**src/rtl/seg_pkg.sv**
```systemverilog
// Shared definitions for the segment scan controller: scan state encoding,
// BCD nibble width and helpers for the digit-select constant and counter width.
package seg_pkg;

    typedef enum logic {
        ST_BLANK = 1'b0,
        ST_SHOW  = 1'b1
    } seg_state_e;

    localparam int SEG_NIB_W      = 4;
    localparam int SEG_MAX_DIGITS = 8;

    // Active-low select pattern with every digit position turned off.
    function automatic logic [SEG_MAX_DIGITS-1:0] seg_all_off(input int digits);
        logic [SEG_MAX_DIGITS-1:0] m;
        m = '0;
        for (int k = 0; k < SEG_MAX_DIGITS; k++) begin
            if (k < digits) m[k] = 1'b1;
        end
        return m;
    endfunction

    // Phase counter width: wide enough to hold the larger terminal value.
    function automatic int seg_cnt_w(input int a, input int b);
        int m;
        m = (a > b) ? a : b;
        return (m < 2) ? 1 : $clog2(m);
    endfunction

endpackage

```
**src/rtl/seg_phase_cnt.sv**
```systemverilog
// Phase counter for the scan sequencer. Counts up from 0 to the supplied
// terminal value, flags the terminal cycle and wraps back to 0.
module seg_phase_cnt #(
    parameter int CNT_W = 2
) (
    input  logic             sys_clk,
    input  logic             rst_n,
    input  logic [CNT_W-1:0] tc_val,
    output logic             tc
);

    logic [CNT_W-1:0] cnt_q;
    logic [CNT_W-1:0] cnt_d;

    assign tc = (cnt_q == tc_val);

    // Advance the count, restarting at 0 after the terminal cycle.
    always_comb begin
        cnt_d = tc ? '0 : cnt_q + CNT_W'(1);
    end

    // Count register.
    always_ff @(posedge sys_clk or negedge rst_n) begin
        if (!rst_n) cnt_q <= '0;
        else        cnt_q <= cnt_d;
    end

endmodule

```
**src/rtl/seg_scan_ctrl.sv**
```systemverilog
// Time-multiplexed scan controller driving one shared BCD-to-7-segment
// decoder across DIGITS common-anode positions. New display words are
// taken through a one-deep pending slot and swapped in only at frame end.
// Optional build macro SEG_LZB_EN: leading-zero blanking of the upper digits.
//
//   state    | meaning
//   ---------+------------------------------------------------------------
//   ST_BLANK | all digits off for BLANK_CYC cycles; seg_data already set
//   ST_SHOW  | digit idx enabled for DWELL_CYC cycles; last one of the
//            | top digit is the frame end
module seg_scan_ctrl
    import seg_pkg::*;
#(
    parameter int DIGITS    = 4,
    parameter int DWELL_CYC = 50000,
    parameter int BLANK_CYC = 500
) (
    input  logic                          sys_clk,
    input  logic                          rst_n,
    input  logic                          upd_valid,
    input  logic [SEG_NIB_W*DIGITS-1:0]   upd_data,
    output logic                          upd_ready,
    output logic [SEG_NIB_W-1:0]          seg_data,
    output logic [DIGITS-1:0]             seg_sel,
    output logic                          frame_done
);

    localparam int WORD_W = SEG_NIB_W * DIGITS;
    localparam int CNT_W  = seg_cnt_w(DWELL_CYC, BLANK_CYC);
    localparam int IDX_W  = $clog2(DIGITS);

    localparam logic [CNT_W-1:0]          BLANK_TC = CNT_W'(BLANK_CYC - 1);
    localparam logic [CNT_W-1:0]          DWELL_TC = CNT_W'(DWELL_CYC - 1);
    localparam logic [IDX_W-1:0]          LAST_IDX = IDX_W'(DIGITS - 1);
    localparam logic [SEG_MAX_DIGITS-1:0] ALL_OFF  = seg_all_off(DIGITS);

    seg_state_e         state_q, state_d;
    logic [IDX_W-1:0]   idx_q, idx_d;
    logic [WORD_W-1:0]  active_q, active_d;
    logic [WORD_W-1:0]  pending_q, pending_d;
    logic               pend_vld_q, pend_vld_d;
    logic [SEG_NIB_W-1:0] seg_data_q, seg_data_d;

    logic               phase_tc;
    logic [CNT_W-1:0]   phase_tc_val;
    logic               frame_end;
    logic               accept;
    logic [DIGITS-1:0]  dark_mask;

    assign phase_tc_val = (state_q == ST_BLANK) ? BLANK_TC : DWELL_TC;
    assign frame_end    = (state_q == ST_SHOW) && (idx_q == LAST_IDX) && phase_tc;
    assign accept       = upd_valid && !pend_vld_q;
    assign seg_data     = seg_data_q;

    seg_phase_cnt #(
        .CNT_W (CNT_W)
    ) u_phase_cnt (
        .sys_clk (sys_clk),
        .rst_n   (rst_n),
        .tc_val  (phase_tc_val),
        .tc      (phase_tc)
    );

    // State and datapath registers.
    always_ff @(posedge sys_clk or negedge rst_n) begin
        if (!rst_n) begin
            state_q    <= ST_BLANK;
            idx_q      <= '0;
            active_q   <= '0;
            pending_q  <= '0;
            pend_vld_q <= 1'b0;
            seg_data_q <= '0;
        end else begin
            state_q    <= state_d;
            idx_q      <= idx_d;
            active_q   <= active_d;
            pending_q  <= pending_d;
            pend_vld_q <= pend_vld_d;
            seg_data_q <= seg_data_d;
        end
    end

    // Next-state: phase sequencing, pending-slot handshake and frame-end swap.
    always_comb begin
        state_d    = state_q;
        idx_d      = idx_q;
        active_d   = active_q;
        pending_d  = pending_q;
        pend_vld_d = pend_vld_q;
        seg_data_d = seg_data_q;

        if (phase_tc) begin
            if (state_q == ST_BLANK) begin
                state_d = ST_SHOW;
            end else begin
                state_d = ST_BLANK;
                idx_d   = (idx_q == LAST_IDX) ? '0 : idx_q + IDX_W'(1);
            end
        end

        if (accept) begin
            pending_d  = upd_data;
            pend_vld_d = 1'b1;
        end

        // accept and consume are exclusive, so a word taken in the frame-end
        // cycle waits a whole frame.
        if (frame_end && pend_vld_q) begin
            active_d   = pending_q;
            pend_vld_d = 1'b0;
        end

        // Load the next digit's nibble on BLANK entry, from the word that
        // will be active then, so a new word shows from digit 0 onwards.
        if ((state_q == ST_SHOW) && phase_tc) begin
            for (int k = 0; k < DIGITS; k++) begin
                if (idx_d == IDX_W'(k)) seg_data_d = active_d[k*SEG_NIB_W +: SEG_NIB_W];
            end
        end
    end

`ifdef SEG_LZB_EN
    logic zero_above;

    // Mark upper digits whose nibble and every higher nibble are zero.
    always_comb begin
        zero_above = 1'b1;
        dark_mask  = '0;
        for (int k = DIGITS - 1; k >= 0; k--) begin
            zero_above = zero_above && (active_q[k*SEG_NIB_W +: SEG_NIB_W] == '0);
            if (k != 0) dark_mask[k] = zero_above;
        end
    end
`else
    assign dark_mask = '0;
`endif

    // Outputs: decoded from registered state so reset forces them at once.
    always_comb begin
        seg_sel    = ALL_OFF[DIGITS-1:0];
        upd_ready  = !pend_vld_q;
        frame_done = frame_end;
        if (state_q == ST_SHOW) begin
            for (int k = 0; k < DIGITS; k++) begin
                if ((idx_q == IDX_W'(k)) && !dark_mask[k]) seg_sel[k] = 1'b0;
            end
        end
    end

endmodule

```
**config.mk**
```make
export PLATFORM = ihp-sg13g2
export DESIGN_NAME = seg_scan_ctrl
export DESIGN_NICKNAME = d
export VERILOG_FILES = /design/src/rtl/seg_pkg.sv /design/src/rtl/seg_phase_cnt.sv /design/src/rtl/seg_scan_ctrl.sv
export SDC_FILE = /design/constraint.sdc
export NUM_CORES = 1
export LEC_CHECK = 0
export BUFFER_PORTS_ARGS = -buffer_cell sg13g2_buf_4
export CORE_UTILIZATION = 52
export CTS_CLUSTER_SIZE = 5
export DETAILED_ROUTE_END_ITERATION = 7
export GPL_ROUTABILITY_DRIVEN = 1
export PLACE_DENSITY = 0.84
export SKIP_LAST_GASP = 1
export SYNTH_ARGS = -nofsm -noshare
export SYNTH_HDL_FRONTEND = slang
export SYNTH_SLANG_ARGS = --single-unit
```
**constraint.sdc**
```tcl
create_clock -name sys_clk -period 1.6 [get_ports sys_clk]
set_input_delay 0.32 -clock sys_clk [delete_from_list [all_inputs] [get_ports sys_clk]]
set_output_delay 0.32 -clock sys_clk [all_outputs]
set_load 0.02 [all_outputs]
```
Word-level counts from Yosys, hierarchy flattened --
Index checks and enable logic that the tools add are counted.
Storage, ports and cells: flip-flop bits (word level) 56, latch bits 0, memory bits (writable) 0, memory bits (read-only) 0, input port bits 19, output and inout bits 10, logic and storage cells 45, memories kept 0
Cells by class: $add $sub $neg 2, multipliers 0, div/mod/pow operators 0, magnitude comparators 0, eq/ne operators 7, shift-type cells 0, muxes and demuxes 18, bitwise logic cells 0, reductions and logical operators 11
Operator list (count):
- 16-bit two-way mux | 3
- 4-bit two-way mux | 5
- 16-bit by 1-bit adder with 16-bit output, second input constant | 1
- 16-bit == test | 1
- 2-bit == test, second input constant | 4
- 1-bit two-way mux | 7
- 2-bit two-way mux | 3
- 1-bit logical AND | 5
- 2-bit by 1-bit == test with 1-bit output, second input constant | 2
- 2-bit zero test | 2
- 4-bit nonzero test | 1
- 2-bit by 1-bit adder with 2-bit output, second input constant | 1
- 2-bit AND reduction | 1
- 2-bit nonzero test | 1
- 1-bit zero test | 1

Depth between registers and ports, before layout --
Gate-level depths: netlist (run 1).
depth in word-level cells 9, depth in mapped cells 8, mapped depth without buffers 7

Cells and area by module --
From an unflattened synthesis (run 1), not the netlist that was laid out.
Unflattened totals: cell total of the unflattened synthesis 238, area total of the unflattened synthesis 4931.5 um2
Modules (own cells, without submodules):
- seg_scan_ctrl | instances 1, cells each 142, area an instance 3264.0 um2, sequential area each 1959.6 um2
- seg_phase_cnt | instances 1, cells each 96, area an instance 1667.4 um2, sequential area each 783.8 um2

Least setup slack after synthesis (run 1) --
Ideal clock, no wire load.
kind register -> register, start point reg state_q, end point reg seg_data_q[1] (netlist: seg_data[1]), library setup time 0.122 ns, data arrival time 1.427 ns, required time 1.478 ns, setup slack 0.051 ns, cell stages (with the launch flop) 9, path buffers 1, period minus slack after synthesis 1.549 ns, cell sequence dfrbpq_1 nor2b_1 nand4_1 a221oi_1 and2_1 buf_4 mux2_1 a221oi_1 o21ai_1
Between the ends: longest elaborated chain between the ends 9, elaborated cells between the ends (all ways) 19, classes of those cells eq/ne: 4; mux: 8; reduce/logical: 7
Ends and longest elaborated chain:
- from (decl) | RTL line seg_scan_ctrl.sv:37 | seg_state_e state_q, state_d;
- from (signal assigned) | RTL line seg_scan_ctrl.sv:74 | state_q <= state_d;
- 16-bit two-way mux | RTL line seg_scan_ctrl.sv:50 | assign phase_tc_val = (state_q == ST_BLANK) ? BLANK_TC : DWELL_TC;
- 16-bit == test | RTL line seg_phase_cnt.sv:15 | assign tc = (cnt_q == tc_val);
- 1-bit logical AND (*) | RTL line seg_scan_ctrl.sv:51 | assign frame_end = (state_q == ST_SHOW) && (idx_q == LAST_IDX) && phase_tc;
- 1-bit logical AND (*) | RTL line seg_scan_ctrl.sv:108 | if (frame_end && pend_vld_q) begin
- 16-bit two-way mux (*) | RTL line seg_scan_ctrl.sv:108
- net active_d[1] | RTL line seg_scan_ctrl.sv:39 | logic [WORD_W-1:0] active_q, active_d;
- 4-bit two-way mux (*) (4 in a row) | RTL line seg_scan_ctrl.sv:117 | if (idx_d == IDX_W'(k)) seg_data_d = active_d[k*SEG_NIB_W +: SEG_NIB_W];
- to (signal assigned) | RTL line seg_scan_ctrl.sv:79 | seg_data_q <= seg_data_d;
- to (decl) | RTL line seg_scan_ctrl.sv:42 | logic [SEG_NIB_W-1:0] seg_data_q, seg_data_d;
Mark *: on every way through the listed nets, which the timed path passes. The rest lies on a longest branch. The select of a mux whose other input is x is not followed. A chain may end at the register's enable or synchronous reset.

Worst setup path after layout (run 1) --
start point reg u_phase_cnt.cnt_q[10], end point reg seg_data_q[1] (netlist: seg_data[1])
Between the ends: elaborated cells between the ends (all ways) 16, classes of those cells eq/ne: 4; mux: 6; reduce/logical: 6
RTL lines:
- from (decl) | RTL line seg_phase_cnt.sv:12 | logic [CNT_W-1:0] cnt_q;
- from (signal assigned) | RTL line seg_phase_cnt.sv:25 | else cnt_q <= cnt_d;
- 16-bit == test | RTL line seg_phase_cnt.sv:15
- 1-bit logical AND | RTL line seg_scan_ctrl.sv:51
- 1-bit logical AND | RTL line seg_scan_ctrl.sv:108
- 16-bit two-way mux | RTL line seg_scan_ctrl.sv:108
- net active_d[5] | RTL line seg_scan_ctrl.sv:39
- 4-bit two-way mux (3 in a row) | RTL line seg_scan_ctrl.sv:117
The timed path passes the listed nets, and every way through them passes these cells. The select of a mux whose other input is x is not followed.

==> results.md, run 1 <==
- Status: finished, final reports clean
- Hold Path Stages: 2
- Worst Tran Pin Value: 0.2623 ns
- Mapped Nets: 233
- Root buf cell: buf_4
- VDD IR-drop max: 0.003233 V
- Share of cells above drive strength 1: 20.07%
- Leakage: 229.1 nW
- Relative slew slack: 89.54%
- Routed vias: 1767
- Detailed Place HPWL: 5.487 mm
- Largest net degree at the start of global routing: 9
- Min-delay worst type: input pin to flip-flop
- Power per cell area: 467.7 nW/um^2
- CTS tree: built
- CP cell instances: nor4_2, nand4_1, buf_2, a221oi_1, and2_2, buf_8, mux2_1, a221oi_1, o21ai_1
- Yosys reg bits: 56
- Max_cap viols: 0
- Sum of negative setup slack: 0 ns
- Routability cong.: 0.4739
- Yosys cell types: 27
- Sequential standard cell area: 2752 um^2
- Clk slew on worst S/H paths: 0.05 ns
- CTS Sinks: 56
- Grt ovf: 0
- Ports: 29
- Core Rows: 24
- Die W: 128.4 um
- Pwr Total: 2.495 mW
- Max FO, Critical Path: 3
- Yosys warns: 1
- Slowest stage cell on the critical path: dfrbpq_2
- Die area: 16500 um^2
- Most frequent CP cell: a221oi_1
- Final hold viol count: 0
- Die height: 128.4 um
- RSZ-0062 raised after global routing: yes
- Number of global-route vias before repair: 1814
- Fmax: 0.6304 GHz
- Area of the multi-input gates: 1700 um^2
- Worst path max stage delay: 0.21 ns
- Minimum clock period: 1.586 ns
- Final setup viols: 0
- Post-DP Area: 5066 um^2
- Setup WS pre-CTS: -0.009401 ns
- Total GRT Usage: 6.387%
- Num CTS Buffers: 9
- DRC viols: 0
- Max-fanout violation count: 0
- Std-Cell Core Area: 8448 um^2
- Initial drt markers: 85
- Fin. max-slew vios: 0
- # H-tree levels: 3
- Most frequent cells in the layout: 51 x dfrbpq_1, 38 x buf_4, 30 x mux2_1
- Sequential fraction of the synthesis area: 60.43%
- WL/cell: 25.82 um
- Area Growth Syn to Fin: 17.51%
- Nature of the critical path startpoint: flip-flop
- Fin nets: 300
- Syn_area_per_cell: 21.21 um^2
- Final WS setup: 0.01361 ns
- Worst Path Required: 1.72 ns
- Reg2Reg Depth: 9
- ANT nets after route: 0
- Skew final: 0.005598 ns
- IO buf count: 28
- Starting Density: 53.74%
- CTS Buffer Depth: 2
- Setup Crit Path Kind: flip-flop to flip-flop
- Drt first pass iters: 4
- # Taps: 0
- Synth Flop Type: dfrbpq_1
- First-pass GRT wire length: 11.40 mm
- Synth Instances: 214
- Worst endpoint data arrival time: 1.71 ns
- Final hold slack: 0.2689 ns
- Antenna cells: 0
- Initial antenna violation count: 0
- Drt total wl: 7.205 mm
- Clk Latency, worst-skew pair: 0.24 ns
- Crit end category: flip-flop
- Design Area, Final: 5334 um^2
- Vias per cell: 6.333
- Fill cells: 402
- Synth Cell Area: 4540 um^2
- Tcrit/Tclk final: 99.15%
- Most common cell after layout, fill and taps aside: dfrbpq_1
layer usage:
| layer | global-route usage (%) | routed length [um] |
|---|---|---|
| Metal3 | 10.07 | 3149 |
| Metal4 | 0 | 287 |
| Metal2 | 16.19 | 3769 |
| Metal5 | 0 | 0 |
synth_stat cells (5+ instances only):
library cell | n | area, um^2
nand4_1 | 8 | 87.09
xnor2_1 | 7 | 101.6
dfrbpq_1 | 56 | 2743
buf_1 | 5 | 36.29
inv_1 | 10 | 54.43
mux2_1 | 31 | 562.5
nand2_1 | 13 | 94.35
o21ai_1 | 13 | 117.9
nor2_1 | 18 | 130.6
nand3_1 | 5 | 45.36
and2_1 | 6 | 54.43
xor2_1 | 11 | 159.7
worst paths after layout:
kind | from | to | slack, ns
setup / recovery | u_phase_cnt.cnt_q[10]$_DFF_PN0_ | seg_data[1]$_DFFE_PN0P_ | 0.01
max in group asynchronous | rst_n | u_phase_cnt.cnt_q[0]$_DFF_PN0_ | 0.89
setup reg to reg | u_phase_cnt.cnt_q[10]$_DFF_PN0_ | seg_data[1]$_DFFE_PN0P_ | 0.01
hold reg to reg | pending_q[13]$_DFFE_PN0P_ | active_q[13]$_DFF_PN0_ | 0.29
min in group asynchronous | rst_n | active_q[10]$_DFF_PN0_ | 0.29
hold / removal | upd_data[8] | pending_q[8]$_DFFE_PN0P_ | 0.27
sequential cells by signal (all words and copies together) (netlist names):
signal	flops
u_phase_cnt.cnt_q	16
idx_q	2
seg_data	4
pend_vld_q	1
active_q	16
state_q	1
pending_q	16
what timing repair did:
item / in CTS / in global routing
resized for setup: 1 / 14
setup endpoints to repair: 5 / 12
pin swaps: 3 / 6
gates cloned: 0 / 0
hold buffers: 0 / 0
setup buffers: 2 / 9
stage by stage:
step,util [%],std cells
finish,63.14,279
global placement,59.97,259
global route,63.14,279
CTS,61.71,270
detailed placement,59.97,259
floorplan,-,214
kinds of logic (layout without fill, tap and decap cells):
logic type	count (synthesis)	after routing	share of synthesized area, %
multiplexers	31	31	12.39
XOR/XNOR	18	18	5.755
buffers and inverters	17	82	2.518
AO/OA/AOI/OAI	23	23	5.114
AND/OR/NAND/NOR	69	69	13.79
flip-flops	56	56	60.43
layout make-up:
class | instances | area share [%]
Inverter | 10 | 1.020
Multi-Input combinational cell | 141 | 31.87
Sequential cell | 56 | 51.60
Clock buffer | 9 | 2.449
Timing Repair Buffer | 63 | 13.06
power by group:
group	total (mW)	internal [mW]	switching [mW]
sequential	1.95	1.93	0.0186
combinational	0.0720	0.0462	0.0258
clock	0.476	0.207	0.269
total	2.50	2.18	0.313
critical path: cells and delay by family (launching register included):
family | cells | cell delay, ns
buffers and inverters | 2 | 0.21
AND/OR/NAND/NOR | 3 | 0.54
AO/OA/AOI/OAI | 3 | 0.37
multiplexers | 1 | 0.16
flip-flops | 1 | 0.21
Power figures use the tool's default switching activity.
==> inputs of run 2 (changes only) <==
--- a/config.mk
+++ b/config.mk
@@ -6,11 +6,13 @@
 export NUM_CORES = 1
 export LEC_CHECK = 0
 export BUFFER_PORTS_ARGS = -buffer_cell sg13g2_buf_4
+export CAP_MARGIN = 20
 export CORE_UTILIZATION = 52
 export CTS_CLUSTER_SIZE = 5
 export DETAILED_ROUTE_END_ITERATION = 7
 export GPL_ROUTABILITY_DRIVEN = 1
 export PLACE_DENSITY = 0.84
+export SETUP_SLACK_MARGIN = 0.05
 export SKIP_LAST_GASP = 1
 export SYNTH_ARGS = -nofsm -noshare
 export SYNTH_HDL_FRONTEND = slang
==> run 2 against run 1 <==
Net effect:
- die area is the same
- critical endpoint unchanged
- combinational power about the same
- clock-buffer cell count unchanged
- sequential share of layout area barely moved
- non-clock buffer count down 2
- final cell count down 0.72%
- critical path depth unchanged
- hold slack improved by 0.0045 ns
- total power down 0.12%
==> results.md, run 2 (synthesis results as in run 1) <==
- Status: finished, final reports clean
- Power per cell area: 466.5 nW/um^2
- VDD IR-drop max: 0.003233 V
- Number of global-route vias before repair: 1822
- Minimum clock period: 1.575 ns
- Worst Path Required: 1.72 ns
- Worst endpoint data arrival time: 1.69 ns
- Ports: 29
- CTS Buffer Depth: 2
- Post-CTS Hold Buffers: 0
- Worst Tran Pin Value: 0.2590 ns
- Vias per cell: 6.264
- Clk slew on worst S/H paths: 0.05 ns
- Clk pwr share: 19.0%
- Sequential standard cell area: 2754 um^2
- Most frequent cells in the layout: 50 x dfrbpq_1, 39 x buf_4, 31 x mux2_1
- Sum of negative setup slack: 0 ns
- IO buf count: 28
- Routability cong.: 0.4739
- Clk Latency, worst-skew pair: 0.23 ns
- Reg2reg setup slack: 0.03 ns
- Die height: 128.4 um
- # Taps: 0
- Setup Crit Path Kind: flip-flop to flip-flop
- Die area: 16500 um^2
- Hold Path Stages: 2
- Start of the worst register-to-register path: u_phase_cnt.cnt_q[12]$_DFF_PN0_
- Relative slew slack: 89.67%
- Area Growth Syn to Fin: 17.67%
- Final setup viols: 0
- # H-tree levels: 3
- Max FO, Critical Path: 3
- Fin. max-slew vios: 0
- Drt first pass iters: 4
- Starting Density: 53.74%
- CTS Sinks: 56
- RSZ-0062 raised after global routing: yes
- Drt total wl: 7.192 mm
- Root buf cell: buf_4
- Reg2Reg Depth: 9
- WL/cell: 25.96 um
- Switch share: 12.44%
- Core Rows: 24
- Net Switching: 0.3101 mW
- ANT nets after route: 0
- Area of the multi-input gates: 1700 um^2
- CTS tree: built
- Min-delay worst type: input pin to flip-flop
- Detailed Place HPWL: 5.487 mm
- First-pass GRT wire length: 11.53 mm
- Fmax: 0.6351 GHz
- Routed vias: 1735
- Final Util: 63.23%
- Tcrit/Tclk final: 98.42%
- Die W: 128.4 um
- Leakage: 229.4 nW
- Hold_sp: upd_data[8]
- Cell Int Power: 2.182 mW
- Combinational Power Share: 2.9%
- Most common cell after layout, fill and taps aside: dfrbpq_1
- Grt ovf: 0
- Skew final: 0.004105 ns
- Final hold viol count: 0
- Worst flop-to-flop path endpoint: seg_data[1]$_DFFE_PN0P_
- Initial drt markers: 79
- Fin nets: 298
- Max_cap viols: 0
- Share of cells above drive strength 1: 20.58%
- Largest net degree at the start of global routing: 9
- WHS Endpoint: pending_q[8]$_DFFE_PN0P_
- Largest regs: active_q (16), pending_q (16), u_phase_cnt.cnt_q (16)
- Max-fanout violation count: 0
- Total GRT Usage: 6.456%
- Nature of the critical path startpoint: flip-flop
- Seq pwr share: 78.1%
- DRC viols: 0
- Std-Cell Core Area: 8448 um^2
- Fill cells: 397
- Crit end category: flip-flop
- Antenna cells: 0
- Num CTS Buffers: 9
- Initial antenna violation count: 0
-- run 2: how the worst max path moves through the flow --
stage | from | endpoint | slack [ns] | cells past startpoint
3_5_place_dp | u_phase_cnt.cnt_q[10]$_DFF_PN0_ | seg_data[0]$_DFFE_PN0P_ | -0.009 | 8
4_1_cts | u_phase_cnt.cnt_q[9]$_DFF_PN0_ | frame_done | 0.06 | 5
2_1_floorplan | state_q$_DFFE_PN0P_ | seg_data[1]$_DFFE_PN0P_ | 0.05 | 8
3_3_place_gp | u_phase_cnt.cnt_q[10]$_DFF_PN0_ | seg_data[2]$_DFFE_PN0P_ | 0.08 | 8
5_1_grt | u_phase_cnt.cnt_q[12]$_DFF_PN0_ | seg_data[1]$_DFFE_PN0P_ | -0.09 | 9
6_report | u_phase_cnt.cnt_q[12]$_DFF_PN0_ | seg_data[1]$_DFFE_PN0P_ | 0.03 | 9
-- run 2: power by group through the flow --
| stage | sequential (mW) | clock (mW) | combinational [mW] |
|---|---|---|---|
| 4_1_cts | 1.95 | 0.491 | 0.0730 |
| 3_5_place_dp | 1.97 | 0 | 0.0730 |
| 2_1_floorplan | 1.96 | 0 | 0.0253 |
| 3_3_place_gp | 1.97 | 0 | 0.0701 |
| 6_report | 1.95 | 0.474 | 0.0720 |
| 5_1_grt | 1.95 | 0.535 | 0.0788 |
-- run 2: repair_timing --
| action | in CTS | in global routing |
|---|---|---|
| gates resized for setup | 7 | 12 |
| pin swaps | 4 | 5 |
| setup buffers | 3 | 7 |
| endpoints found under the setup margin | 10 | 14 |
| gates cloned | 0 | 0 |
-- run 2: stage by stage --
stage / cell area, um^2 / hold WS, ns / power [mW] / setup slack, ns / std cells
6_report: 5342 / 0.2734 / 2.492 / 0.02533 / 277
5_1_grt: 5342 / 0.2491 / 2.562 / -0.09089 / 277
2_1_floorplan: 4540 / 0.2567 / 1.990 / 0.05106 / 214
3_5_place_dp: 5066 / 0.2843 / 2.045 / -0.009401 / 259
3_3_place_gp: 5066 / 0.2675 / 2.042 / 0.07750 / 259
4_1_cts: 5242 / 0.2614 / 2.511 / 0.06134 / 271
-- run 2: cell type report --
cell class | instances | share of cell area, %
Multi-Input combinational cell | 141 | 31.83
Inverter | 10 | 1.019
Timing Repair Buffer | 61 | 13.15
Sequential cell | 56 | 51.56
Clock buffer | 9 | 2.446
-- run 2: worst max-delay path: stages (launching register included) --
cell and delay, ns:
dfrbpq_2 0.20, nor4_2 0.17, nand4_1 0.18, buf_2 0.13, a221oi_1 0.11, and2_2 0.18
buf_8 0.08, mux2_1 0.16, a221oi_1 0.17, o21ai_1 0.07
-- run 2: metal layers --
metal	vias to the layer above	wire, um	track usage, %
Metal3	31	3141	10.09
Metal2	788	3885	16.48
Metal1	916	-	-
Metal4	0	165	0
Metal5	-	0	0
==> inputs of run 3 (changes only) <==
--- a/config.mk
+++ b/config.mk
@@ -11,9 +11,10 @@
 export CTS_CLUSTER_SIZE = 5
 export DETAILED_ROUTE_END_ITERATION = 7
 export GPL_ROUTABILITY_DRIVEN = 1
-export PLACE_DENSITY = 0.84
+export PLACE_DENSITY = 0.83
 export SETUP_SLACK_MARGIN = 0.05
 export SKIP_LAST_GASP = 1
 export SYNTH_ARGS = -nofsm -noshare
 export SYNTH_HDL_FRONTEND = slang
+export SYNTH_HIERARCHICAL = 1
 export SYNTH_SLANG_ARGS = --single-unit
==> run 3 against run 2 <==
Net effect:
- the flow now finishes with violations (negative setup slack)
- fmax shrank 4.2%
- routed wire length grew 4.5%
- register-to-register slack gained 0.02 ns
- clock power grew 16%
- synthesized area grew 8.6%
- worst setup slack lost 0.069 ns
- sequential cell count is the same
- largest power group unchanged
==> results.md, run 3 <==
- GRT Metal3 Usage: 9.641%
- Largest regs: active_q (16), pending_q (16), u_phase_cnt/cnt_q (16)
- Detailed Place HPWL: 5.811 mm
- Synth top cells by count: 56 x dfrbpq_1, 34 x mux2_1, 31 x xnor2_1
- Yosys warns: 4
- Failing checks: negative setup slack
- DRC viols: 0
- Die height: 132.4 um
- Ports: 29
- CP cell instances: xnor2_1, nand4_1, nor4_2, and4_1, buf_2, buf_8
- Std-Cell Core Area: 9163 um^2
- CTS Buffer Depth: 2
- Worst endpoint data arrival time: 1.32 ns
- Max_cap viols: 0
- Most frequent cells in the layout: 55 x dfrbpq_1, 38 x buf_1, 36 x buf_4
- CP bufs+invs: 2
- CTS Sinks: 56
- Synth Instances: 238
- Yosys reg bits: 56
- Fin. max-slew vios: 0
- WL/cell: 23.56 um
- Nature of the critical path startpoint: flip-flop
- Worst Path Required: 1.28 ns
- Most Crowded Layer GR: Metal2
- Design Area, Final: 5793 um^2
- Final WS setup: -0.04327 ns
- Initial drt markers: 140
- Vias per cell: 5.843
- Synth Cell Area: 4932 um^2
- Synth Flop Type: dfrbpq_1
- Root buf cell: buf_4
- CTS tree: built
- Fmax: 0.6085 GHz
- Num CTS Buffers: 9
- Leakage: 247.8 nW
- Most common cell after layout, fill and taps aside: dfrbpq_1
- Reg2reg setup slack: 0.05 ns
- Min-delay worst type: input pin to flip-flop
- Clk slew on worst S/H paths: 0.05 ns
- Status: complete, but fails checks
- Final hold slack: 0.2682 ns
- Sequential fraction of the synthesis area: 55.63%
- # H-tree levels: 3
- Die W: 132.4 um
- Largest net degree at the start of global routing: 9
- Metal2 usage: 17.01%
- Syn_area_per_cell: 20.72 um^2
- Relative slew slack: 85.72%
- Largest cells by area after synthesis: dfrbpq_1 56%, mux2_1 13%, xnor2_1 9.1%
- Yosys cell types: 29
- Antenna cells: 0
- Initial antenna violation count: 0
- Grt Metal4 use: 0%
- Grt ovf: 0
- Max FO, Critical Path: 7
- IO buf count: 28
- Final hold viol count: 0
- Skew final: 0.006860 ns
- Fill cells: 439
- Worst path max stage delay: 0.27 ns
- RSZ-0062 raised after global routing: yes
- Crit end category: output port
- Area share of the largest cell type after synthesis: 55.63%
- Worst Tran Pin Value: 0.3582 ns
- Area of the multi-input gates: 1927 um^2
- Clk Latency, worst-skew pair: 0.24 ns
- Die area: 17530 um^2
- # Taps: 0
- Slowest stage cell on the critical path: dfrbpq_2
- Drt first pass iters: 4
- Post-CTS Hold Buffers: 0
- Total GRT Usage: 6.433%
- Setup Crit Path Kind: flip-flop to output port
- Number of global-route vias before repair: 1958
- Power per cell area: 433.5 nW/um^2
- First-pass GRT wire length: 12.49 mm
- Fin nets: 333
- Minimum clock period: 1.643 ns
- Sequential standard cell area: 2745 um^2
- Max-fanout violation count: 0
- VDD IR-drop max: 0.004353 V
- Share of cells above drive strength 1: 17.55%
- Core Rows: 25
- Largest delay share family, worst path: simple AND/OR/NAND/NOR gates
- Routed vias: 1864
- Routability cong.: 0.4862
- Starting Density: 53.82%
- Most common cell in the netlist: dfrbpq_1
- Synth area leader: dfrbpq_1
- Tcrit/Tclk final: 102.7%
- ANT nets after route: 0
- Final setup viols: 1
- Drt total wl: 7.516 mm
- Post-DP Area: 5469 um^2
- Area Growth Syn to Fin: 17.48%
==> run 3: per-stage QoR <==
| stage | instances | utilization [%] | setup WS [ns] | TNS, ns | power (mW) |
|---|---|---|---|---|---|
| 3_5_place_dp | 294 | 59.68 | 0.07477 | 0 | 1.987 |
| 4_1_cts | 313 | 62.02 | -0.03844 | -0.03844 | 2.519 |
| 5_1_grt | 319 | 63.23 | -0.1679 | -0.8296 | 2.584 |
| 6_report | 319 | 63.23 | -0.04327 | -0.04327 | 2.511 |
| 2_1_floorplan | 244 | - | -0.1833 | -2.752 | 1.937 |
| 3_3_place_gp | 294 | 59.68 | 0.09488 | 0 | 1.984 |
==> run 3: cell type report <==
type / count / area share [%]
clock buffers: 16 / 3.132
repair buffers: 70 / 13.78
inverters: 13 / 1.441
flip-flops and latches: 56 / 47.38
multi-input cells: 156 / 33.26
tie cells: 8 / 1.002
==> run 3: power by group <==
part           total, mW  switching (mW)  internal, mW
combinational     0.0677          0.0303        0.0373
clock              0.551           0.294         0.256
sequential          1.89         0.00794          1.88
total               2.51           0.333          2.18
==> run 3: routing by layer <==
| metal | vias to the layer above | wire [um] |
|---|---|---|
| Metal5 | - | 0 |
| Metal4 | 0 | 160 |
| Metal3 | 39 | 3173 |
| Metal2 | 817 | 4182 |
| Metal1 | 1008 | - |
==> run 3: logic make-up after synthesis <==
kind of cell    count (synthesis)  share of synthesized area (%)
compound gates                 19                          3.898
xor+xnor                       34                          10.01
buf+inv                        24                          5.225
flops                          56                          55.63
mux                            34                          12.51
other cells                     2                         0.2943
simple gates                   69                          12.44
==> run 3: final timing paths <==
path,endpoint,cells after the start,from
min in group asynchronous,pending_q[7]$_DFFE_PN0P_,1,rst_n
setup / recovery,frame_done,6,state_q$_DFFE_PN0P_
setup reg to reg,active_q[4]$_DFF_PN0_,9,state_q$_DFFE_PN0P_
hold reg to reg,seg_data[0]$_DFFE_PN0P_,2,seg_data[0]$_DFFE_PN0P_
max in group asynchronous,u_phase_cnt/cnt_q[7]$_DFF_PN0_,3,rst_n
hold / removal,pending_q[2]$_DFFE_PN0P_,2,upd_data[2]
==> run 3: what timing repair did <==
action,CTS,global route
setup buffers,3,7
setup endpoints to repair,1,27
pin swaps,2,3
resized for setup,2,10
endpoints found under the hold margin,0,0
